File: config.mk
export PLATFORM = ihp-sg13g2
export DESIGN_NAME = uart_tx_fifo
export DESIGN_NICKNAME = d
export VERILOG_FILES = /design/src/rtl/uart_tx_fifo_pkg.sv /design/src/rtl/uart_fifo_mem.sv /design/src/rtl/uart_tx_fifo.sv
export SDC_FILE = /design/constraint.sdc
export NUM_CORES = 1
export LEC_CHECK = 0
export BUFFER_PORTS_ARGS = -buffer_cell sg13g2_buf_2
export CAP_MARGIN = 20
export CORE_MARGIN = 35
export CORE_UTILIZATION = 54
export CTS_BUF_LIST = sg13g2_buf_8 sg13g2_buf_16
export DETAILED_ROUTE_END_ITERATION = 6
export PLACE_DENSITY = 0.77
export SETUP_SLACK_MARGIN = 0.02
export SKIP_CTS_REPAIR_TIMING = 1
export SYNTH_ARGS = -nofsm -noshare
export SYNTH_HDL_FRONTEND = slang
export SYNTH_SLANG_ARGS = --single-unit
File: constraint.sdc
create_clock -name clk -period 1.3 [get_ports clk]
set_clock_uncertainty 0.2 [all_clocks]
set_input_delay 0.195 -clock clk [delete_from_list [all_inputs] [get_ports clk]]
set_output_delay 0.195 -clock clk [all_outputs]
set_load 0.005 [all_outputs]
File: src/rtl/uart_tx_fifo_pkg.sv
// Shared definitions for the UART Tx byte FIFO: byte width, default depth and drain FSM states.
package uart_tx_fifo_pkg;

   localparam int UART_D_BIT    = 7;
   localparam int DEF_ADDR_BITS = 4;

   typedef enum logic [1:0] {
      ST_IDLE    = 2'd0,
      ST_SEND    = 2'd1,
      ST_RELEASE = 2'd2
   } tx_state_e;

endpackage

File: src/rtl/uart_fifo_mem.sv
// Pointer-addressed byte storage for the UART Tx FIFO: synchronous write, asynchronous read.
module uart_fifo_mem #(
   parameter int DATA_BITS = 8,
   parameter int ADDR_BITS = 4
) (
   input  logic                 clk,
   input  logic                 we,
   input  logic [ADDR_BITS-1:0] w_addr,
   input  logic [DATA_BITS-1:0] w_data,
   input  logic [ADDR_BITS-1:0] r_addr,
   output logic [DATA_BITS-1:0] r_data
);

   logic [DATA_BITS-1:0] mem [2**ADDR_BITS];

   always_ff @(posedge clk) begin
      if (we) begin
         mem[w_addr] <= w_data;
      end
   end

   // The drain FSM captures the head byte on the same edge it pops, so no read latency here.
   assign r_data = mem[r_addr];

endmodule

File: src/rtl/uart_tx_fifo.sv
// Byte FIFO feeding the UART Tx serializer over the tx_start/tx_done handshake.
// Optional UART_TX_FIFO_STATUS_EN adds the sticky overflow flag and the level output.
module uart_tx_fifo
   import uart_tx_fifo_pkg::*;
#(
   parameter int DATA_BITS = UART_D_BIT + 1,
   parameter int ADDR_BITS = DEF_ADDR_BITS
) (
   input  logic                 clk,
   input  logic                 reset,
   input  logic                 wr,
   input  logic [DATA_BITS-1:0] w_data,
   input  logic                 tx_done,
   output logic                 tx_full,
   output logic                 tx_empty,
   output logic [DATA_BITS-1:0] tx_dato_in,
   output logic                 tx_start
`ifdef UART_TX_FIFO_STATUS_EN
   ,
   output logic                 overflow,
   output logic [ADDR_BITS:0]   level
`endif
);

   localparam int CW = ADDR_BITS + 1;
   localparam logic [CW-1:0] FULL_COUNT = CW'(2**ADDR_BITS);

   logic [ADDR_BITS-1:0] wr_ptr_reg;
   logic [ADDR_BITS-1:0] rd_ptr_reg;
   logic [CW-1:0]        count_reg;
   logic [CW-1:0]        count_next;
   tx_state_e            state_reg;
   tx_state_e            state_next;
   logic                 tx_start_reg;
   logic                 tx_start_next;
   logic [DATA_BITS-1:0] tx_dato_reg;
   logic [DATA_BITS-1:0] tx_dato_next;
   logic [DATA_BITS-1:0] head_data;
   logic                 push;
   logic                 pop;

   assign tx_full    = (count_reg == FULL_COUNT);
   assign tx_empty   = (count_reg == '0);
   assign tx_start   = tx_start_reg;
   assign tx_dato_in = tx_dato_reg;

   // Full is judged on the registered count, so a same-cycle pop never admits a push.
   assign push = wr && !tx_full;

   uart_fifo_mem #(
      .DATA_BITS (DATA_BITS),
      .ADDR_BITS (ADDR_BITS)
   ) u_mem (
      .clk    (clk),
      .we     (push),
      .w_addr (wr_ptr_reg),
      .w_data (w_data),
      .r_addr (rd_ptr_reg),
      .r_data (head_data)
   );

   always_comb begin
      count_next = count_reg;
      case ({push, pop})
         2'b10:   count_next = count_reg + CW'(1);
         2'b01:   count_next = count_reg - CW'(1);
         default: count_next = count_reg;
      endcase
   end

   always_ff @(posedge clk or posedge reset) begin
      if (reset) begin
         wr_ptr_reg <= '0;
         rd_ptr_reg <= '0;
         count_reg  <= '0;
      end else begin
         if (push) begin
            wr_ptr_reg <= wr_ptr_reg + 1'b1;
         end
         if (pop) begin
            rd_ptr_reg <= rd_ptr_reg + 1'b1;
         end
         count_reg <= count_next;
      end
   end

   always_ff @(posedge clk or posedge reset) begin
      if (reset) begin
         state_reg    <= ST_IDLE;
         tx_start_reg <= 1'b0;
         tx_dato_reg  <= '0;
      end else begin
         state_reg    <= state_next;
         tx_start_reg <= tx_start_next;
         tx_dato_reg  <= tx_dato_next;
      end
   end

   // RELEASE waits for tx_done to fall so one long done pulse completes only one byte.
   always_comb begin
      state_next    = state_reg;
      tx_start_next = tx_start_reg;
      tx_dato_next  = tx_dato_reg;
      pop           = 1'b0;
      case (state_reg)
         ST_IDLE: begin
            tx_start_next = 1'b0;
            if (!tx_empty) begin
               pop           = 1'b1;
               tx_dato_next  = head_data;
               tx_start_next = 1'b1;
               state_next    = ST_SEND;
            end
         end
         ST_SEND: begin
            if (tx_done) begin
               tx_start_next = 1'b0;
               state_next    = ST_RELEASE;
            end
         end
         ST_RELEASE: begin
            if (!tx_done) begin
               state_next = ST_IDLE;
            end
         end
         default: begin
            tx_start_next = 1'b0;
            state_next    = ST_IDLE;
         end
      endcase
   end

`ifdef UART_TX_FIFO_STATUS_EN
   logic overflow_reg;

   always_ff @(posedge clk or posedge reset) begin
      if (reset) begin
         overflow_reg <= 1'b0;
      end else if (wr && tx_full) begin
         overflow_reg <= 1'b1;
      end
   end

   assign overflow = overflow_reg;
   assign level    = count_reg;
`endif

endmodule
## Word-level counts from Yosys, hierarchy flattened

Memory sizes are Yosys's and may differ from the RTL's. A register that Yosys moved wholly into a read port is not among the register bits.
Index checks and enable logic that the tools add are counted.

- Bits in registers: 16
- Bits of input ports: 12
- RAM bits: 128
- Output and inout bits: 11
- Memories: 1

Memory list:

| memory | depth | bits a word | read ports | clocked after memory_dff | wr ports | line | source |
|---|---|---|---|---|---|---|---|
| u_mem.mem | 16 | 8 | 1 | 1 | 1 | uart_fifo_mem.sv:14 | `logic [DATA_BITS-1:0] mem [2**ADDR_BITS];` |

- Bitwise operators: 2
- Equality and inequality tests: 8
- Reductions and logical operators: 8
- Add/subtract/negate cells: 4
- Multiplexer cells: 11

Operators with widths:

| kind | number |
|---|---|
| one-hot mux 5 bit (2 select lines) | 1 |
| adder 4 x 1 -> 4 bit (second input constant) | 2 |
| 2-to-1 mux 2 bit | 3 |
| != test 2 bit (second input constant) | 3 |
| one-hot mux 2 bit (3 select lines) | 1 |
| adder 5 x 1 -> 5 bit (second input constant) | 1 |
| == test 5 bit (second input constant) | 1 |
| zero test 5 bit | 1 |
| 2-to-1 mux 1 bit | 5 |
| subtractor 5 x 1 -> 5 bit (second input constant) | 1 |
| == test 2 x 1 -> 1 bit (second input constant) | 2 |
| == test 2 bit (second input constant) | 2 |
| AND reduction 2 bit | 2 |
| one-hot mux 1 bit (3 select lines) | 1 |
| AND reduction 3 bit | 1 |
| zero test 2 bit | 1 |
| NOT 1 bit | 2 |
| nonzero test 2 bit | 1 |
| logical AND 1 bit | 1 |
| zero test 1 bit | 1 |

## Longest topological paths before layout

Gate-level depths: netlist (run 1).

- Depth in word-level cells: 5
- Mapped depth: 7
- Gate-level depth less buffers: 4

## Cells and area by module

A second synthesis (run 1) with hierarchy kept.

- Cells, all modules: 485
- Area, all modules: 12979.6 µm²

By module, submodules not included:

| module | area an instance (µm²) | instances | cells an instance | seq. area each (µm²) |
|---|---|---|---|---|
| uart_fifo_mem | 10918.5 | 1 | 386 | 6270.6 |
| uart_tx_fifo | 2061.1 | 1 | 99 | 1175.7 |

## Least setup slack after synthesis (run 1)

OpenSTA, ideal clock, no wires.

- Kind: reg-to-reg
- From: register rd_ptr_reg[1]
- To: register tx_dato_reg[2], in the netlist tx_dato_in[2], read port of u_mem.mem
- Arrival: 1072 ps
- Slack: -94 ps
- Buffers on the path: 2
- Data required time: 978 ps
- Cell stages (with the launch flop): 6
- Cell sequence: dfrbpq_1 buf_4 buf_2 mux4_1 mux4_1 mux2_1

RTL lines:

| what | line | source |
|---|---|---|
| start, declared | uart_tx_fifo.sv:29 | `logic [ADDR_BITS-1:0] rd_ptr_reg;` |
| start signal, assigned | uart_tx_fifo.sv:81 | `rd_ptr_reg <= rd_ptr_reg + 1'b1;` |
| end, declared | uart_tx_fifo.sv:36 | `logic [DATA_BITS-1:0] tx_dato_reg;` |

## Final worst setup path (run 1)

- From: register count_reg[1]
- To: output port tx_empty

- Longest elaborated chain between the ends: 1

RTL lines:

| what | line | source |
|---|---|---|
| start, declared | uart_tx_fifo.sv:30 | `logic [CW-1:0] count_reg;` |
| start signal, assigned | uart_tx_fifo.sv:83 | `count_reg <= count_next;` |
| zero test 5 bit | uart_tx_fifo.sv:43 | `assign tx_empty = (count_reg == '0);` |
| end, declared | uart_tx_fifo.sv:15 | `output logic tx_empty,` |

No other way between the ends.

==> results of run 1 <==
## cells in the final DEF, fill, tap and decap left out, drive strengths merged
cell	instances
nand3	13
nand4	4
a21oi	5
buf	184
nand2b	2
o21ai	5
nor4	2
mux2	139
nor2b	5
dfrbpq	152
xnor2	8
nor2	7
nand2	8
xor2	2
and2	1
nor3	3
dlygate4sd3	8
a22oi	1
and4	4
and3	1
a21o	3
mux4	40
a221oi	2
or2	2
or4	1
inv	13
tiehi	128
## cell type report
class,instances,area (um^2)
Clock inverter,8,43.5
Inverter,5,27.2
Clock buffer,49,1500
Timing Repair Buffer,143,1980
Fill cell,895,6580
Tie cell,128,929
Multi-Input combinational cell,258,4920
Sequential cell,152,7450
## routing by layer
layer / vias up / wire [um] / global-route usage
Metal5: - / 12 / 0
Metal4: 4 / 506 / 0
Metal2: 2084 / 12700 / 0.145
Metal1: 2310 / - / -
Metal3: 105 / 10000 / 0.0979
## power by group
part / switching, W / internal, W
sequential: 0.000939 / 0.00946
combinational: 0.00208 / 0.00400
clock: 0.00160 / 0.00366
## cells by family after synthesis
logic type / after synthesis / synth area share
XOR/XNOR: 10 / 0.0111
flip-flops: 152 / 0.572
buffers and inverters: 58 / 0.0514
other: 1 / 0.000557
multiplexers: 179 / 0.311
AND/OR/NAND/NOR: 53 / 0.0405
AO/OA/AOI/OAI: 16 / 0.0138
## per-stage QoR
stage	instance area, um^2	setup WS [ns]	setup TNS (ns)	total power, W	hold slack, ns
after floorplan	14000	-0.0338	-1.97	0.0144	0.0612
after global placement	14700	-0.0807	-2.36	0.0158	0.0806
after detailed placement	14700	-0.100	-4.11	0.0161	0.0956
after CTS	16300	-0.340	-5.75	0.0214	-0.222
after global routing	16900	-0.225	-14.08	0.0226	0.00295
final	16900	-0.152	-6.82	0.0217	0.00905
## worst reg2reg max path, delay by kind of cell (launching register included)
family | cells | stage delay [ns]
buffers and inverters | 3 | 0.32
AND/OR/NAND/NOR | 2 | 0.24
flip-flops | 1 | 0.19
AO/OA/AOI/OAI | 1 | 0.18
multiplexers | 1 | 0.15
## path summary, 6_finish.rpt
| check | from | endpoint | slack (ns) | depth (start not counted) |
|---|---|---|---|---|
| max | count_reg[1]$_DFFE_PP0P_ | tx_empty | -0.15 | 4 |
| max reg2reg | count_reg[1]$_DFFE_PP0P_ | u_mem.mem[3][1]$_DFFE_PP_ | -0.12 | 7 |
| min | w_data[4] | u_mem.mem[5][4]$_DFFE_PP_ | 0.009 | 3 |
| min in group asynchronous | reset | count_reg[2]$_DFFE_PP0P_ | 0.05 | 2 |
| min reg2reg | state_reg[1]$_DFFE_PP0P_ | state_reg[0]$_DFFE_PP0P_ | 0.10 | 1 |
| max in group asynchronous | reset | state_reg[0]$_DFFE_PP0P_ | 0.67 | 3 |
==> results.py, run 1 <==
metrics = {
    "status": {
        "status": "finished, violations left",
        "violations": "fanout limit, setup timing",
    },
    "logic_synthesis": {
        "synth.top_cell.area_share": 0.572,
        "ys_seq_elements": 152,
        "synth_largest_area_cell": "dfrbpq_1",
        "avgSynthCellArea_um2": 27.8,
        "syn_inst": 469,
        "yosysMostFrequentCell": "dfrbpq_1",
        "synthFlopType": "dfrbpq_1",
        "yosysWarnings": 1,
        "yosysSeqAreaShare": 0.572,
        "synth_cell_type_count": 34,
        "synthesis.area_um2": 13000,
        "synthTopCellsByArea": "dfrbpq_1 57%, mux2_1 19%, mux4_1 12%",
        "synth_common_cells": "152 x dfrbpq_1, 139 x mux2_1, 40 x mux4_1",
    },
    "sta": {
        "fmax_ghz": 0.689,
        "max_slew_margin": 0.889,
        "slew_viol_final": 0,
        "min_period_over_period": 1.12,
        "hold_viol": 0,
        "worstMarginPinSlew_ns": 0.279,
        "setup_viol": 133,
        "grt_setup_unrepaired": "yes",
        "timing.final.ws_setup_ns": -0.152,
        "period_minus_slack_ns": 1.45,
        "drv_fanout": 1,
    },
    "global_route": {
        "grt_pass1_vias": 4806,
        "grt_use_total": 0.0596,
        "grt_max_degree": 17,
        "grt_first_pass_wirelength_um": 34600,
        "antenna_found_initial": 0,
        "grt_overflow": 0,
    },
    "die": {
        "taps": 0,
        "die_x_um": 225,
        "dieArea_um2": 50800,
        "fp-row-count": 40,
        "ios": 23,
        "initial_core_util": 0.555,
        "core_area_um2": 23400,
        "dieHeight_um": 225,
    },
    "power_and_ir_drop": {
        "p_leak_nw": 576,
        "peakVddDrop_mv": 28.9,
        "pwr_density_cell_nw_per_um2": 1290,
    },
    "clock_tree": {
        "cts_buffer_depth": 3,
        "cts_root_buf": "buf_8",
        "cts.clk_slew.worst_paths_ns": 0.03,
        "cts_buffers": 49,
        "clkLatencyLatePin_ns": 0.37,
        "cts_tree": "done",
        "htree_levels": 5,
        "cts.sink_count": 152,
    },
    "worst_setup_path": {
        "critPathMaxFanout": 4,
        "crit_arrival_ns": 1.06,
        "crit_chain": "or4_1 > buf_8 > nor2_2 > buf_2",
        "cp-end-kind": "primary output",
        "crit_buf_inv": 2,
        "critPathLaunchType": "register",
        "cpMaxStageDelayCell": "or4_1",
        "cpPeakStageDelay_ns": 0.24,
        "worst-setup-path-type": "reg2out",
        "cp.required_ns": 0.90,
        "crit_family": "simple AND/OR/NAND/NOR gates",
    },
    "layout": {
        "syn2layout_area_growth_pct": 29.5,
        "utilization": 0.719,
        "instances_no_fill": 743,
        "num_antenna_cells": 0,
        "layout.nets": 749,
        "largest_register_ffs": 128,
        "drive_gt1_frac": 0.206,
    },
    "place": {
        "io_buffer_count": 22,
        "gp_congestion": 0.474,
        "dp_cells": 659,
        "hpwl_um": 16700,
    },
    "route": {
        "wirelength_um": 23200,
        "dr.pass1.iters": 4,
        "vias": 4503,
        "drc_errors": 0,
        "drt-initial-drc-count": 212,
        "wl_per_cell_um": 31.3,
        "final_antenna_net_count": 0,
        "vias_per_cell": 6.06,
    },
    "min_path": {
        "min_path_type": "in2reg",
    },
    "job": {
        "drv_cap": 0,
    },
}
Power figures use the tool's default switching activity.
==> run 2: changes to the inputs <==
HOLD_SLACK_MARGIN = 0.15   (was not set)
==> results.py, run 2 (synthesis gave the netlist of run 1 again) <==
metrics = {
    "worst_setup_path": {
        "cp-end-kind": "primary output",
        "crit_arrival_ns": 1.06,
        "worst-setup-path-type": "reg2out",
        "cpMaxStageDelayCell": "or4_1",
        "cp.required_ns": 0.90,
        "crit_family": "simple AND/OR/NAND/NOR gates",
        "crit_chain": "or4_1 > buf_8 > nor2_2 > buf_2",
        "cpPeakStageDelay_ns": 0.24,
        "critPathLaunchType": "register",
        "crit_buf_inv": 2,
        "critPathMaxFanout": 4,
    },
    "route": {
        "dr.pass1.iters": 4,
        "wl_metal2_um": 15200,
        "drc_errors": 0,
        "final_antenna_net_count": 0,
        "vias": 5104,
        "routed-wl-metal4_um": 956,
        "wl_per_cell_um": 32.5,
        "vias_per_cell": 6.01,
        "wirelength_um": 27600,
        "drt-initial-drc-count": 322,
        "highest_layer": "Metal4",
        "wl_metal3_um": 11400,
    },
    "layout": {
        "num_antenna_cells": 0,
        "largest_register_ffs": 128,
        "final_area_um2": 18600,
        "layout.nets": 855,
        "instances_no_fill": 849,
        "drive_gt1_frac": 0.180,
        "syn2layout_area_growth_pct": 42.8,
        "final_common_cell": "dfrbpq_1",
        "utilization": 0.793,
        "mostFrequentLayoutCells": "148 x dfrbpq_1, 139 x mux2_1, 128 x tiehi",
    },
    "power_and_ir_drop": {
        "pwr-share-clk": 0.223,
        "peakVddDrop_mv": 11.9,
        "seq_power_share": 0.437,
        "p_leak_nw": 515,
        "swShare": 0.215,
        "pwr-share-comb": 0.340,
        "pwr_density_cell_nw_per_um2": 1280,
        "p_switching_w": 0.00512,
        "p_int_w": 0.0187,
    },
    "global_route": {
        "grt_pass1_vias": 4806,
        "grt_overflow": 0,
        "grt_max_degree": 17,
        "antenna_found_initial": 0,
        "grt_use_total": 0.0596,
        "grt_first_pass_wirelength_um": 34600,
    },
    "die": {
        "fp-row-count": 40,
        "dieHeight_um": 225,
        "dieArea_um2": 50800,
        "taps": 0,
        "ios": 23,
        "die_x_um": 225,
        "initial_core_util": 0.555,
        "core_area_um2": 23400,
    },
    "job": {
        "drv_cap": 0,
    },
    "place": {
        "io_buffer_count": 22,
        "placed_area_um2": 14700,
        "hpwl_um": 16700,
        "dp_cells": 659,
        "pre_cts_slack_ns": -0.100,
        "gp_congestion": 0.474,
    },
    "clock_tree": {
        "cts_buffer_depth": 3,
        "cts_buffers": 49,
        "cts.sink_count": 152,
        "cts_tree": "done",
        "htree_levels": 5,
        "cts.clk_slew.worst_paths_ns": 0.03,
        "cts_root_buf": "buf_8",
        "clkLatencyLatePin_ns": 0.37,
    },
    "sta": {
        "timing.final.ws_setup_ns": -0.153,
        "max_slew_margin": 0.885,
        "hold_viol": 0,
        "min_period_over_period": 1.12,
        "slew_viol_final": 0,
        "grt_setup_unrepaired": "yes",
        "period_minus_slack_ns": 1.45,
        "fmax_ghz": 0.688,
        "setup_viol": 138,
        "worstMarginPinSlew_ns": 0.288,
        "drv_fanout": 1,
    },
    "status": {
        "violations": "fanout limit, setup timing",
        "status": "finished, violations left",
    },
    "min_path": {
        "min_path_type": "reg2reg",
    },
}
-- run 2: cell types whose count changed in the layout (fill, tap and decap cells not counted) --
cell and change:
dlygate4sd3_1 +106
-- run 2: final cells by class --
type,count,area [um^2]
repair buffers,249,3710
multi-input cells,258,4920
tie cells,128,929
fillers,734,4850
clock buffers,49,1500
clock inverters,8,43.5
flip-flops and latches,152,7450
inverters,5,27.2
-- run 2: power groups by stage --
stage | Clock (W) | Sequential (W) | Combinational, W
final | 0.00531 | 0.0104 | 0.00808
after floorplan | 0 | 0.00999 | 0.00438
after global routing | 0.00557 | 0.0105 | 0.00850
after global placement | 0 | 0.0103 | 0.00549
after detailed placement | 0 | 0.0104 | 0.00563
after CTS | 0.00530 | 0.0104 | 0.00568
-- run 2: worst paths after layout --
path                                           start                         to  slack, ns  cells after the start
setup / recovery            count_reg[1]$_DFFE_PP0P_                   tx_empty      -0.15                      4
hold / removal             u_mem.mem[7][7]$_DFFE_PP_  u_mem.mem[7][7]$_DFFE_PP_       0.12                      1
setup reg to reg            count_reg[1]$_DFFE_PP0P_  u_mem.mem[3][2]$_DFFE_PP_      -0.11                      7
hold reg to reg            u_mem.mem[7][7]$_DFFE_PP_  u_mem.mem[7][7]$_DFFE_PP_       0.12                      1
max in group asynchronous                      reset   state_reg[0]$_DFFE_PP0P_       0.29                      4
min in group asynchronous                      reset   count_reg[2]$_DFFE_PP0P_       0.44                      3
-- run 2: per-layer routing --
layer | vias up | global-route usage
Metal5 | - | 0
Metal4 | 0 | 0
Metal3 | 131 | 0.0979
Metal2 | 2450 | 0.145
Metal1 | 2523 | -
-- run 2: per-stage QoR --
stage	power, W	hold WS (ns)	setup TNS [ns]
floorplan	0.0144	0.0612	-1.97
global placement	0.0158	0.0806	-2.36
detailed placement	0.0161	0.0956	-4.11
CTS	0.0214	-0.222	-5.75
global route	0.0246	0.144	-14.65
finish	0.0238	0.123	-8.13
